**config.mk**
```make
export PLATFORM = asap7
export DESIGN_NAME = up_dn_counter_param
export DESIGN_NICKNAME = d
export VERILOG_FILES = /design/src/rtl/up_dn_counter_param.sv
export SDC_FILE = /design/constraint.sdc
export NUM_CORES = 1
export LEC_CHECK = 0
export ABC_AREA = 1
export BUFFER_PORTS_ARGS = -buffer_cell BUFx4_ASAP7_75t_R
export CAP_MARGIN = 25
export CORE_ASPECT_RATIO = 1.75
export CORE_MARGIN = 2.5
export CORE_UTILIZATION = 64
export CORNER = BC
export DETAILED_ROUTE_END_ITERATION = 7
export PLACE_DENSITY_LB_ADDON = 0.25
export SYNTH_ARGS = -nofsm -noshare
export SYNTH_HDL_FRONTEND = slang
export SYNTH_SLANG_ARGS = --single-unit
```
**constraint.sdc**
```tcl
# times in ps, capacitances in fF
create_clock -name clk -period 750 [get_ports clk]
set_input_delay 112.5 -clock clk [delete_from_list [all_inputs] [get_ports clk]]
set_output_delay 112.5 -clock clk [all_outputs]
set_load 1 [all_outputs]
```
**src/rtl/up_dn_counter_param.sv**
```systemverilog
// up_dn_counter_param: parametrised up/down counter with runtime limits.
//
// Purpose:
//   Event/position counter with a configurable width, per-cycle step size,
//   runtime lower/upper limits, saturate or wrap behaviour at the limits,
//   one-cycle overflow/underflow pulses, sticky flags and a configuration
//   error flag.
//
// Ports:
//   clk        in   rising-edge clock
//   rst        in   asynchronous reset, active-high
//   in         in   load value (WIDTH)
//   load       in   load request (highest priority)
//   up         in   count-up request (lowest priority)
//   down       in   count-down request (wins over up)
//   step       in   unsigned step magnitude (STEP_W)
//   lo_lim     in   lower limit, unsigned (WIDTH)
//   hi_lim     in   upper limit, unsigned (WIDTH)
//   wrap_mode  in   0 = saturate at limits, 1 = wrap to the opposite limit
//   clr_flags  in   clears the sticky flags
//   counter    out  registered count (WIDTH)
//   high       out  counter == hi_lim
//   low        out  counter == lo_lim
//   ovf_pulse  out  one-cycle pulse, an up operation exceeded hi_lim
//   unf_pulse  out  one-cycle pulse, a down operation went below lo_lim
//   ovf_sticky out  overflow seen since the last clr_flags
//   unf_sticky out  underflow seen since the last clr_flags
//   cfg_err    out  lo_lim > hi_lim; the counter is frozen while set
module up_dn_counter_param #(
    parameter int unsigned           WIDTH     = 8,
    parameter int unsigned           STEP_W    = 4,
    parameter logic [WIDTH-1:0]      RESET_VAL = '0
) (
    input  logic              clk,
    input  logic              rst,
    input  logic [WIDTH-1:0]  in,
    input  logic              load,
    input  logic              up,
    input  logic              down,
    input  logic [STEP_W-1:0] step,
    input  logic [WIDTH-1:0]  lo_lim,
    input  logic [WIDTH-1:0]  hi_lim,
    input  logic              wrap_mode,
    input  logic              clr_flags,
    output logic [WIDTH-1:0]  counter,
    output logic              high,
    output logic              low,
    output logic              ovf_pulse,
    output logic              unf_pulse,
    output logic              ovf_sticky,
    output logic              unf_sticky,
    output logic              cfg_err
);

    logic [WIDTH-1:0] counter_q, counter_d;
    logic             ovf_pulse_q, ovf_pulse_d;
    logic             unf_pulse_q, unf_pulse_d;
    logic             ovf_sticky_q, ovf_sticky_d;
    logic             unf_sticky_q, unf_sticky_d;

    // One extra bit so neither the sum nor the difference can wrap silently.
    logic [WIDTH:0]        step_ext;
    logic [WIDTH:0]        sum;
    logic signed [WIDTH:0] diff;
    logic signed [WIDTH:0] lo_ext;
    logic                  step_zero;

    assign step_ext  = {{(WIDTH + 1 - STEP_W){1'b0}}, step};
    assign sum       = {1'b0, counter_q} + step_ext;
    assign diff      = $signed({1'b0, counter_q}) - $signed(step_ext);
    assign lo_ext    = $signed({1'b0, lo_lim});
    assign step_zero = (step == '0);

    assign cfg_err = (lo_lim > hi_lim);

    always_comb begin
        counter_d   = counter_q;
        ovf_pulse_d = 1'b0;
        unf_pulse_d = 1'b0;

        if (!cfg_err) begin
            if (load) begin
                if (in < lo_lim) begin
                    counter_d = lo_lim;
                end else if (in > hi_lim) begin
                    counter_d = hi_lim;
                end else begin
                    counter_d = in;
                end
            end else if (down && !step_zero) begin
                if (diff >= lo_ext) begin
                    counter_d = diff[WIDTH-1:0];
                end else begin
                    unf_pulse_d = 1'b1;
                    counter_d   = wrap_mode ? hi_lim : lo_lim;
                end
            end else if (up && !down && !step_zero) begin
                if (sum <= {1'b0, hi_lim}) begin
                    counter_d = sum[WIDTH-1:0];
                end else begin
                    ovf_pulse_d = 1'b1;
                    counter_d   = wrap_mode ? lo_lim : hi_lim;
                end
            end
        end

        // A new event on the same edge as clr_flags keeps the flag set.
        ovf_sticky_d = ovf_pulse_d | (ovf_sticky_q & ~clr_flags);
        unf_sticky_d = unf_pulse_d | (unf_sticky_q & ~clr_flags);
    end

    always_ff @(posedge clk or posedge rst) begin
        if (rst) begin
            counter_q    <= RESET_VAL;
            ovf_pulse_q  <= 1'b0;
            unf_pulse_q  <= 1'b0;
            ovf_sticky_q <= 1'b0;
            unf_sticky_q <= 1'b0;
        end else begin
            counter_q    <= counter_d;
            ovf_pulse_q  <= ovf_pulse_d;
            unf_pulse_q  <= unf_pulse_d;
            ovf_sticky_q <= ovf_sticky_d;
            unf_sticky_q <= unf_sticky_d;
        end
    end

    assign counter    = counter_q;
    assign high       = (counter_q == hi_lim);
    assign low        = (counter_q == lo_lim);
    assign ovf_pulse  = ovf_pulse_q;
    assign unf_pulse  = unf_pulse_q;
    assign ovf_sticky = ovf_sticky_q;
    assign unf_sticky = unf_sticky_q;

endmodule

```
======== Word level (Yosys, flattened, before mapping) ========
Cells that the tools add are included.
word-level totals
  input bits .............................. 35
  flip-flop bits (word level) ............. 12
  logic and storage cells ................. 46
  output and inout bits ................... 15
cells by class
  $add $sub $neg .......................... 2
  reduce and logical (&&, ||, !) cells .... 8
  bitwise gates (word level) .............. 6
  equality and inequality tests ........... 2
  $lt $le $gt $ge ......................... 5
  muxes and demuxes ....................... 18
operators with widths
  operator                       number
  two-way mux 8 bit              9
  == test 8 bit                  2
  greater-than comparator 8 bit  2
  adder 8 x 4 -> 9 bit           1
  >= comparator 9 bit            1
  <= comparator 9 x 8 -> 1 bit   1
  two-way mux 1 bit              9
  subtractor 8 x 4 -> 9 bit      1
  < comparator 8 bit             1
  zero test 4 bit                1
  logical AND 1 bit              3
  nonzero test 3 bit             1
  bitwise AND 1 bit              2
  zero test 1 bit                2
  NOT 1 bit                      2
  bitwise OR 1 bit               2
  AND reduction 2 bit            1

======== Depth between registers and ports, before layout ========
Gate-level depths: netlist of run 1.
  word-level depth ........................ 8
  depth in mapped cells ................... 17
  mapped depth without buffers ............ 17

======== Worst setup path after synthesis of run 1 ========
OpenSTA, ideal clock, no wires.
  path kind ............................... in2reg
  start point ............................. input step[1]
  end point ............................... register counter_q[7], in the netlist counter[7]
  buffers on the path ..................... 1
  data required time ...................... 734.9 ps
  data arrival time ....................... 359.8 ps
  cell stages on the path ................. 16
  setup slack ............................. 375.2 ps
  library setup time ...................... 15.1 ps
  cell sequence ........................... INVx1 > MAJx2 > MAJx2 > FAx1 > NAND2x1 > NOR2x1 > AO21x1 > NAND2x1 > AO22x1 > INVx1 > AOI21x1 > BUFx6f > NOR2x1 > OAI21x1 > AOI21x1 > OAI21x1
on the way
  longest elaborated chain between the ends .. 6
  elaborated cells between the ends (all ways) .. 15
  classes of those cells .................. add/sub (2); order compare (2); mux (5); reduce/logical (6)
RTL lines
  what                          line  source
  from (decl)                   40    input logic [STEP_W-1:0] step,
  adder 8 x 4 -> 9 bit          69    assign sum = {1'b0, counter_q} + step_ext;
  <= comparator 9 x 8 -> 1 bit  98    if (sum <= {1'b0, hi_lim}) begin
  two-way mux 8 bit             98
  two-way mux 8 bit             97    end else if (up && !down && !step_zero) begin
  two-way mux 8 bit             90    end else if (down && !step_zero) begin
  two-way mux 8 bit             82    if (load) begin
  to (signal assigned)          120   counter_q <= counter_d;
  to (decl)                     55    logic [WIDTH-1:0] counter_q, counter_d;
Parallel ways exist; a longest one is shown, timed or not. The select of a mux whose other input is x is not followed.
A chain may end at the register's enable or synchronous reset.

======== Worst setup path in the final report of run 1 ========
  start point ............................. input step[1]
  end point ............................... register counter_q[3], in the netlist counter[3]
The elaborated chain is that of the path after synthesis.

==> flow_metrics.py, run 1 <==
metrics = {
    "routing": {
        "via_per_inst": 6.77,
        "dr_wl_m4_um": 78,
        "top_layer": "M5",
        "route.vias.total": 3718,
        "post_drt_wl_per_cell_um": 1.95,
        "drt_iter0_markers": 82,
        "drt_wl_total_um": 1070,
        "drtPass1Iterations": 3,
        "drc_errors": 0,
        "antenna_left": 0,
        "m2Wirelength_um": 341,
        "wl_m3_um": 608,
    },
    "finish": {
        "fin_nets": 507,
        "nFillCells": 415,
        "diodes": 0,
        "areaGrowthSynthToFinish_pct": 12.9,
        "drive_above_1_share_pct": 28.1,
        "final_common_cell": "NOR2x1",
        "most-common-layout-cells": "58 x NOR2x1, 57 x AOI21x1, 56 x INVx1, 52 x BUFx4, 42 x OAI21x1",
    },
    "placement": {
        "detailed_place_hpwl_um": 943,
        "io_buffers": 49,
        "gp_congestion": 0.571,
        "dp_worst_setup_slack_ps": 301,
    },
    "hold_path": {
        "hold_end": "ovf_sticky",
        "hp-start": "ovf_sticky",
        "hold_class": "reg -> reg",
        "whs_path_depth": 1,
    },
    "clock_tree": {
        "clkLatencyLatePin_ps": 38,
        "cts_tree": "done",
        "cts_setup_buffers": 0,
        "clk_pin_slew_worst_paths_ps": 14,
        "cts_buffer_depth": 2,
        "htreeDepth": 1,
        "cts_resized": 0,
        "cts_made_buffers": 3,
        "holdBufCountCts": 0,
        "clockRootBuffer": "BUFx4",
        "cts_num_sinks": 12,
    },
    "synth": {
        "synth_top_cell_area_share_pct": 14.2,
        "synthesis.instances": 429,
        "yosysSeqAreaShare_pct": 9.70,
        "yosys.area.top_type": "AOI21x1",
        "synth.avg_cell_area_sq_um": 0.109,
        "netlist_area_sq_um": 46.9,
        "synth_adder_area_share_pct": 3.98,
        "ys_ff_latch": 12,
        "synth_comb_area_leader": "compound AO/OA/AOI/OAI gates",
        "yosys.area_share.simple_pct": 29.5,
        "synth_compound_area_share_pct": 36.6,
        "synth.distinct_cells": 38,
        "synth-xor-area-share_pct": 9.24,
        "yosysWarnings": 1,
        "synthTopCellsByArea": "AOI21x1 14%, NOR2x1 11%, OAI21x1 10%",
    },
    "setup_path": {
        "end_kind": "flip-flop",
        "arrival_ps": 438,
        "startpoint_type": "primary input",
        "critical-path-top-delay-family": "buffers and inverters",
        "r2r_cells": 17,
        "cp_slowest_cell": "AOI21x1",
        "r2r_start": "counter[0]",
        "criticalPathCategory": "in -> reg",
        "cp.buffers_inverters": 5,
        "cpPeakStageDelay_ps": 38,
        "crit_required_ps": 774,
        "crit_start": "step[1]",
        "crit_top_cell": "INVx1",
        "r2r_slack_ps": 353,
        "cp_cell_sequence": "BUFx4 -> INVx1 -> MAJx2 -> MAJx2 -> FAx1 -> NAND2x1 -> NOR2x1 -> XOR2x2 -> INVx1 -> AO22x1 -> INVx1 -> AOI21x1 -> INVx1 -> NOR2x1 -> NOR2x1 -> OAI21x1 -> AOI21x1",
        "r2r_end": "counter[3]",
        "crit_fanout": 15,
    },
    "floorplan": {
        "initial_core_util_pct": 65.9,
        "std_cell_rows": 41,
        "die_h_um": 16.3,
        "io-pin-count": 50,
        "design.core.area_sq_um": 71.1,
        "die-area_sq_um": 187,
        "fp.dieW_um": 11.5,
    },
    "global_routing": {
        "grt_remaining_overflow": 0,
        "grt_pass1_wl_um": 1730,
        "grt_max_degree": 33,
        "grt_pass1_vias": 3627,
        "track_usage_pct": 6.92,
    },
    "power_and_ir_drop": {
        "power_density_nw_per_um2": 7740,
        "leakage_uw": 0.0300,
        "ir_drop_uv": 2170,
    },
    "timing": {
        "hold_viol_final": 0,
        "fmax_mhz": 2420,
        "period_minus_slack_ps": 414,
        "finalSetupViolCount": 0,
        "worst_slew_pin_slew_ps": 156,
        "max-slew-margin-rel_pct": 51.4,
        "final_max_slew_viol_count": 0,
        "fin_skew_ps": 1.51,
        "fin_ws_ps": 336,
        "finalCritPeriodShare_pct": 55.2,
        "rsz0062_at_grt": "false",
        "setup-tns-final_ps": 0,
    },
    "outcome": {
        "outcome": "finished clean",
    },
    "flow_run": {
        "cap_violations": 0,
    },
}
## metrics by stage
step / area, sq um / hold WS (ps) / power [uW] / instances / utilization, %
6_report: 52.9 / 40.2 / 409 / 549 / 74.4
3_3_place_gp: 52.4 / 39.8 / 378 / 545 / 73.7
4_1_cts: 52.9 / 40.2 / 408 / 549 / 74.4
2_1_floorplan: 47.4 / 37.8 / 348 / 440 / -
3_5_place_dp: 52.4 / 39.9 / 383 / 545 / 73.7
5_1_grt: 52.9 / 41.0 / 423 / 549 / 74.4
## synth_stat cells (all sizes together)
master     number
OA22            1
AND4            3
AND2           12
XOR2           23
FA              4
AO22            5
OA211           1
AOI21          57
INV            62
AOI22           3
BUF            26
TIEHI           1
OA21           14
OAI22           6
NAND3          12
NOR3            2
NOR2           61
AO21           22
AND3            2
NAND2          39
XNOR2           4
OAI21          42
OR2             1
MAJ             8
OR4             3
AND5            3
DFFASRHQN      12
## power breakdown
part	leakage [uW]	internal [uW]	switching, uW
clock network	0.000381	15.5	9.73
registers	0.00137	30.7	19.5
logic	0.0282	139	195
total	0.0300	185	225
## layer usage
metal | track usage, % | vias to the layer above
M7 | 0 | -
M6 | 0 | 0
M5 | 2.08 | 0
M4 | 1.24 | 32
M3 | 17.1 | 179
M2 | 12.4 | 2044
M1 | - | 1463
## sequential cells by signal, summed over array words and instances, names as in the netlist
name and cells:
unf_sticky 1, unf_pulse 1, ovf_sticky 1, counter 8, ovf_pulse 1
## cell families (layout without fill, tap and decap cells)
logic type,count (synthesis),after routing
buffers and inverters,88,115
flip-flops,12,12
XOR/XNOR,27,27
other,1,12
AND/OR/NAND/NOR,138,138
adder cells (fa/ha/maj),12,12
AO/OA/AOI/OAI,151,151
## layout make-up
class | count | area (sq um) | share of cell area (%)
multi-input cells | 328 | 37.2 | 70.2
repair buffers | 49 | 5.00 | 9.45
flip-flops and latches | 12 | 4.55 | 8.60
inverters | 62 | 2.80 | 5.29
well taps | 82 | 2.39 | 4.52
tie cells | 12 | 0.525 | 0.992
clock buffers | 4 | 0.481 | 0.909
## how the worst max path moves through the flow
stage / endpoint / slack [ps] / cells past startpoint
floorplan: counter[7] / 375 / 16
global placement: counter[3] / 306 / 17
detailed placement: counter[3] / 301 / 17
CTS: counter[3] / 340 / 17
global route: counter[3] / 327 / 15
finish: counter[3] / 336 / 17
No activity file was read; power rests on OpenSTA's default activity.
==> run 2, diff against run 1 <==
- CORE_UTILIZATION: 64 -> 54
- clock period: 750 -> 365 ps (I/O delays scaled with it)
==> flow_metrics.py, run 2 (synthesized netlist as in run 1, its figures left out) <==
metrics = {
    "placement": {
        "placed_cell_area_sq_um": 53.7,
        "detailed_place_hpwl_um": 986,
        "gp_congestion": 0.563,
        "io_buffers": 49,
    },
    "outcome": {
        "outcome": "finished clean",
    },
    "routing": {
        "drtPass1Iterations": 3,
        "via_per_inst": 6.74,
        "post_drt_wl_per_cell_um": 1.98,
        "drt_wl_total_um": 1120,
        "dr_wl_m4_um": 80,
        "route.vias.total": 3819,
        "antenna_left": 0,
        "wl_m3_um": 630,
        "m2Wirelength_um": 377,
        "drc_errors": 0,
        "drt_iter0_markers": 108,
    },
    "hold_path": {
        "hp-start": "clr_flags",
        "hold_class": "in -> reg",
    },
    "global_routing": {
        "grt_max_degree": 33,
        "grt_remaining_overflow": 0,
        "grt_pass1_wl_um": 1820,
        "grt_pass1_vias": 3583,
        "track_usage_pct": 6.57,
    },
    "setup_path": {
        "cpPeakStageDelay_ps": 43,
        "arrival_ps": 366,
        "cp.buffers_inverters": 4,
        "startpoint_type": "flip-flop",
        "critical-path-top-delay-family": "simple AND/OR/NAND/NOR gates",
        "r2r_start": "counter[0]",
        "cp_slowest_cell": "DFFASRHQNx1",
        "criticalPathCategory": "reg -> reg",
        "cp_cell_sequence": "INVx1 -> NAND2x1 -> MAJx2 -> MAJx2 -> FAx1 -> NAND2x1 -> NOR2x1 -> XOR2x2 -> INVx1 -> AO22x1 -> INVx1 -> AOI21x1 -> BUFx3 -> AND2x2 -> NOR2x1 -> OAI21x1 -> AOI21x1",
        "end_kind": "flip-flop",
        "crit_required_ps": 391,
        "crit_start": "counter[0]",
        "crit_top_cell": "INVx1",
        "crit_fanout": 9,
    },
    "power_and_ir_drop": {
        "power_density_nw_per_um2": 16000,
        "leakage_uw": 0.0308,
        "ir_drop_uv": 3570,
        "power.total_uw": 866,
    },
    "clock_tree": {
        "htreeDepth": 1,
        "cts_num_sinks": 12,
        "clockRootBuffer": "BUFx4",
        "cts_made_buffers": 3,
        "holdBufCountCts": 0,
        "cts_buffer_depth": 2,
        "clk_pin_slew_worst_paths_ps": 14,
        "clkLatencyLatePin_ps": 38,
        "cts_tree": "done",
        "cts_setup_buffers": 0,
        "cts_resized": 0,
    },
    "timing": {
        "period_minus_slack_ps": 340,
        "hold_viol_final": 0,
        "final_max_slew_viol_count": 0,
        "worst_slew_pin_slew_ps": 99.2,
        "setup-tns-final_ps": 0,
        "max-slew-margin-rel_pct": 69.0,
        "finalSetupViolCount": 0,
        "finalCritPeriodShare_pct": 93.3,
        "rsz0062_at_grt": "false",
        "fmax_mhz": 2940,
        "fin_skew_ps": 1.79,
    },
    "finish": {
        "multi_input_area_sq_um": 37.2,
        "nFillCells": 520,
        "final_common_cell": "NOR2x1",
        "areaGrowthSynthToFinish_pct": 15.5,
        "final_util_pct": 65.4,
        "largest_reg_flops": 8,
        "fin_nets": 519,
        "diodes": 0,
        "seq_area_sq_um": 4.55,
        "finalInstanceArea_sq_um": 54.2,
        "drive_above_1_share_pct": 29.9,
        "most-common-layout-cells": "58 x NOR2x1, 57 x AOI21x1, 56 x INVx1, 52 x BUFx4, 42 x OAI21x1",
    },
    "floorplan": {
        "initial_core_util_pct": 56.7,
        "die_h_um": 17.3,
        "fp.dieW_um": 12.0,
        "design.core.area_sq_um": 82.8,
        "io-pin-count": 50,
        "std_cell_rows": 44,
        "die-area_sq_um": 209,
    },
    "flow_run": {
        "cap_violations": 0,
    },
}
==> run 2: cell types whose count changed in the layout (fill, tap and decap cells not counted) <==
cell / previous run / this run
BUFx3: 0 / 12
==> run 2: area by class of cell <==
type                       instances  share of cell area [%]
multi-input combinational        328                    68.7
timing repair buffer              61                    11.2
sequential                        12                    8.40
inverter                          62                    5.17
tap                               88                    4.74
tie                               12                   0.969
clock buffer                       4                   0.889
==> run 2: worst register-to-register path, stage by stage, from the launching register on <==
cell	delay, ps
DFFASRHQNx1	43
INVx1	15
NAND2x1	16
MAJx2	20
MAJx2	19
FAx1	20
NAND2x1	26
NOR2x1	15
XOR2x2	30
INVx1	7
AO22x1	23
INVx1	10
AOI21x1	12
BUFx3	22
AND2x2	24
NOR2x1	9
OAI21x1	8
AOI21x1	10
==> run 2: stage by stage <==
step,hold slack [ps],cells,setup WS [ps]
3_5_place_dp,40.4,563,10.2
6_report,26.6,567,24.6
5_1_grt,26.0,567,14.6
2_1_floorplan,37.8,440,33.3
4_1_cts,26.1,567,27.2
3_3_place_gp,39.8,563,12.9
==> run 2: metal layers <==
| layer | global-route usage [%] | part of all wire [%] | vias to the layer above |
|---|---|---|---|
| M2 | 12.8 | 34 | 2126 |
| M7 | 0 | 0 | - |
| M1 | - | - | 1487 |
| M4 | 1.67 | 7.1 | 31 |
| M5 | 1.64 | 3.1 | 0 |
| M6 | 0 | 0 | 0 |
| M3 | 15.1 | 56 | 175 |
==> run 2: power by group <==
| group | switching (uW) | internal, uW | total [uW] | leakage, uW |
|---|---|---|---|---|
| Combinational | 417 | 305 | 722 | 0.0290 |
| Clock | 19.5 | 31.9 | 51.3 | 0.000381 |
| Sequential | 30.0 | 62.9 | 92.9 | 0.00137 |
==> run 2: final timing paths <==
kind	endpoint	slack, ps	cells past startpoint
min in group asynchronous	counter[0]	39	2
min	ovf_sticky	27	2
max reg2reg	counter[1]	25	17
min reg2reg	ovf_sticky	41	1
max in group asynchronous	counter[5]	310	2
max	counter[1]	25	17
==> run 3, diff against run 2 <==
- REMOVE_ABC_BUFFERS: unset -> 1
==> flow_metrics.py, run 3 (synthesized netlist as in run 1, its figures left out) <==
metrics = {
    "floorplan": {
        "initial_core_util_pct": 56.7,
        "std_cell_rows": 44,
        "die-area_sq_um": 209,
        "io-pin-count": 50,
        "design.core.area_sq_um": 82.8,
        "fp.dieW_um": 12.0,
        "die_h_um": 17.3,
    },
    "global_routing": {
        "grt_busiest_layer": "M3",
        "grt_remaining_overflow": 0,
        "grt_pass1_vias": 3635,
        "grt_pass1_wl_um": 1850,
        "track_usage_pct": 6.83,
        "use_m3_pct": 17.1,
        "grt_max_degree": 33,
        "use_m4_pct": 1.37,
        "grt_use_m2_pct": 11.3,
    },
    "clock_tree": {
        "cts_num_sinks": 12,
        "holdBufCountCts": 0,
        "cts_resized": 0,
        "htreeDepth": 1,
        "clk_pin_slew_worst_paths_ps": 14,
        "cts_tree": "done",
        "clkLatencyLatePin_ps": 38,
        "cts_made_buffers": 3,
        "cts_setup_buffers": 0,
        "cts_buffer_depth": 2,
        "clockRootBuffer": "BUFx4",
    },
    "finish": {
        "nFillCells": 520,
        "seq_area_sq_um": 4.55,
        "multi_input_area_sq_um": 37.2,
        "fin_nets": 519,
        "diodes": 0,
        "final_common_cell": "NOR2x1",
        "drive_above_1_share_pct": 29.9,
        "largest_reg_flops": 8,
        "areaGrowthSynthToFinish_pct": 15.5,
        "most-common-layout-cells": "58 x NOR2x1, 57 x AOI21x1, 56 x INVx1, 52 x BUFx4, 42 x OAI21x1",
    },
    "routing": {
        "drc_errors": 0,
        "post_drt_wl_per_cell_um": 2.11,
        "drtPass1Iterations": 4,
        "antenna_left": 0,
        "via_per_inst": 6.70,
        "route.vias.total": 3799,
        "drt_wl_total_um": 1200,
        "drt_iter0_markers": 51,
    },
    "power_and_ir_drop": {
        "leakage_uw": 0.0308,
        "power_density_nw_per_um2": 16000,
        "ir_drop_uv": 3890,
    },
    "setup_path": {
        "crit_fanout": 8,
        "end_kind": "flip-flop",
        "r2r_start": "counter[1]",
        "startpoint_type": "flip-flop",
        "arrival_ps": 374,
        "criticalPathCategory": "reg -> reg",
        "r2r_slack_ps": 15,
        "r2r_cells": 13,
        "crit_required_ps": 389,
        "r2r_end": "unf_sticky",
    },
    "timing": {
        "final_max_slew_viol_count": 0,
        "hold_viol_final": 0,
        "max-slew-margin-rel_pct": 69.9,
        "setup-tns-final_ps": 0,
        "rsz0062_at_grt": "false",
        "finalCritPeriodShare_pct": 96.0,
        "fin_skew_ps": 2.22,
        "finalSetupViolCount": 0,
        "fmax_mhz": 2850,
        "worst_slew_pin_slew_ps": 96.5,
        "period_minus_slack_ps": 350,
        "whs_ps": 27.8,
    },
    "hold_path": {
        "hold_end": "ovf_sticky",
        "hold_class": "in -> reg",
        "hp-start": "clr_flags",
        "whs_path_depth": 2,
    },
    "placement": {
        "io_buffers": 49,
        "detailed_place_hpwl_um": 1030,
        "gp_congestion": 0.611,
    },
    "outcome": {
        "outcome": "finished clean",
    },
    "flow_run": {
        "cap_violations": 0,
    },
}
==> run 3: cell counts in the layout (fill, tap and decap cells not counted) <==
No cell type changed its count.
==> run 3: through the flow <==
stage / instances / instance area, sq um / utilization, % / total power [uW] / setup WS (ps)
after global placement: 563 / 53.7 / 64.9 / 809 / 20.3
after CTS: 567 / 54.2 / 65.4 / 867 / 17.8
after global routing: 567 / 54.2 / 65.4 / 900 / 2.09
after floorplan: 414 / 45.1 / - / 676 / 0.756
after detailed placement: 563 / 53.7 / 64.9 / 816 / 17.4
final: 567 / 54.2 / 65.4 / 868 / 14.6
==> run 3: layout make-up <==
class                   instances  share of cell area [%]
flip-flops and latches         12                    8.40
clock buffers                   4                   0.889
repair buffers                 61                    11.2
multi-input cells             328                    68.7
well taps                      88                    4.74
inverters                      62                    5.17
tie cells                      12                   0.969
==> run 3: layer usage <==
metal	vias up	wire, um
M3	197	707
M7	-	0
M5	0	66
M6	0	0
M2	2074	332
M1	1487	-
M4	41	90
==> run 3: worst max-delay path by stage <==
stage / slack (ps) / cells after the start / start / end
global route: 2 / 12 / counter[1] / unf_sticky
floorplan: 0.8 / 17 / counter[0] / counter[3]
finish: 15 / 13 / counter[1] / unf_sticky
global placement: 20 / 15 / step[1] / unf_sticky
detailed placement: 17 / 15 / step[1] / unf_sticky
CTS: 18 / 13 / counter[1] / unf_sticky
==> run 3: critical path, cell delays in order (launching register included) <==
cell and delay, ps:
DFFASRHQNx1 63, INVx1 25, FAx1 36, AOI21x1 19
INVx2 8, AOI21x1 19, BUFx3 25, OAI21x1 15
AOI21x1 15, NOR2x1 20, NAND3x2 23, NAND2x2 21
AND4x2 29, AO21x2 13
==> run 3: power breakdown <==
| part | switching [uW] | internal (uW) | total, uW | leakage, uW |
|---|---|---|---|---|
| clock | 19.3 | 31.9 | 51.1 | 0.000381 |
| combinational | 418 | 307 | 725 | 0.0290 |
| sequential | 29.4 | 62.9 | 92.3 | 0.00137 |
| total | 467 | 402 | 868 | 0.0308 |
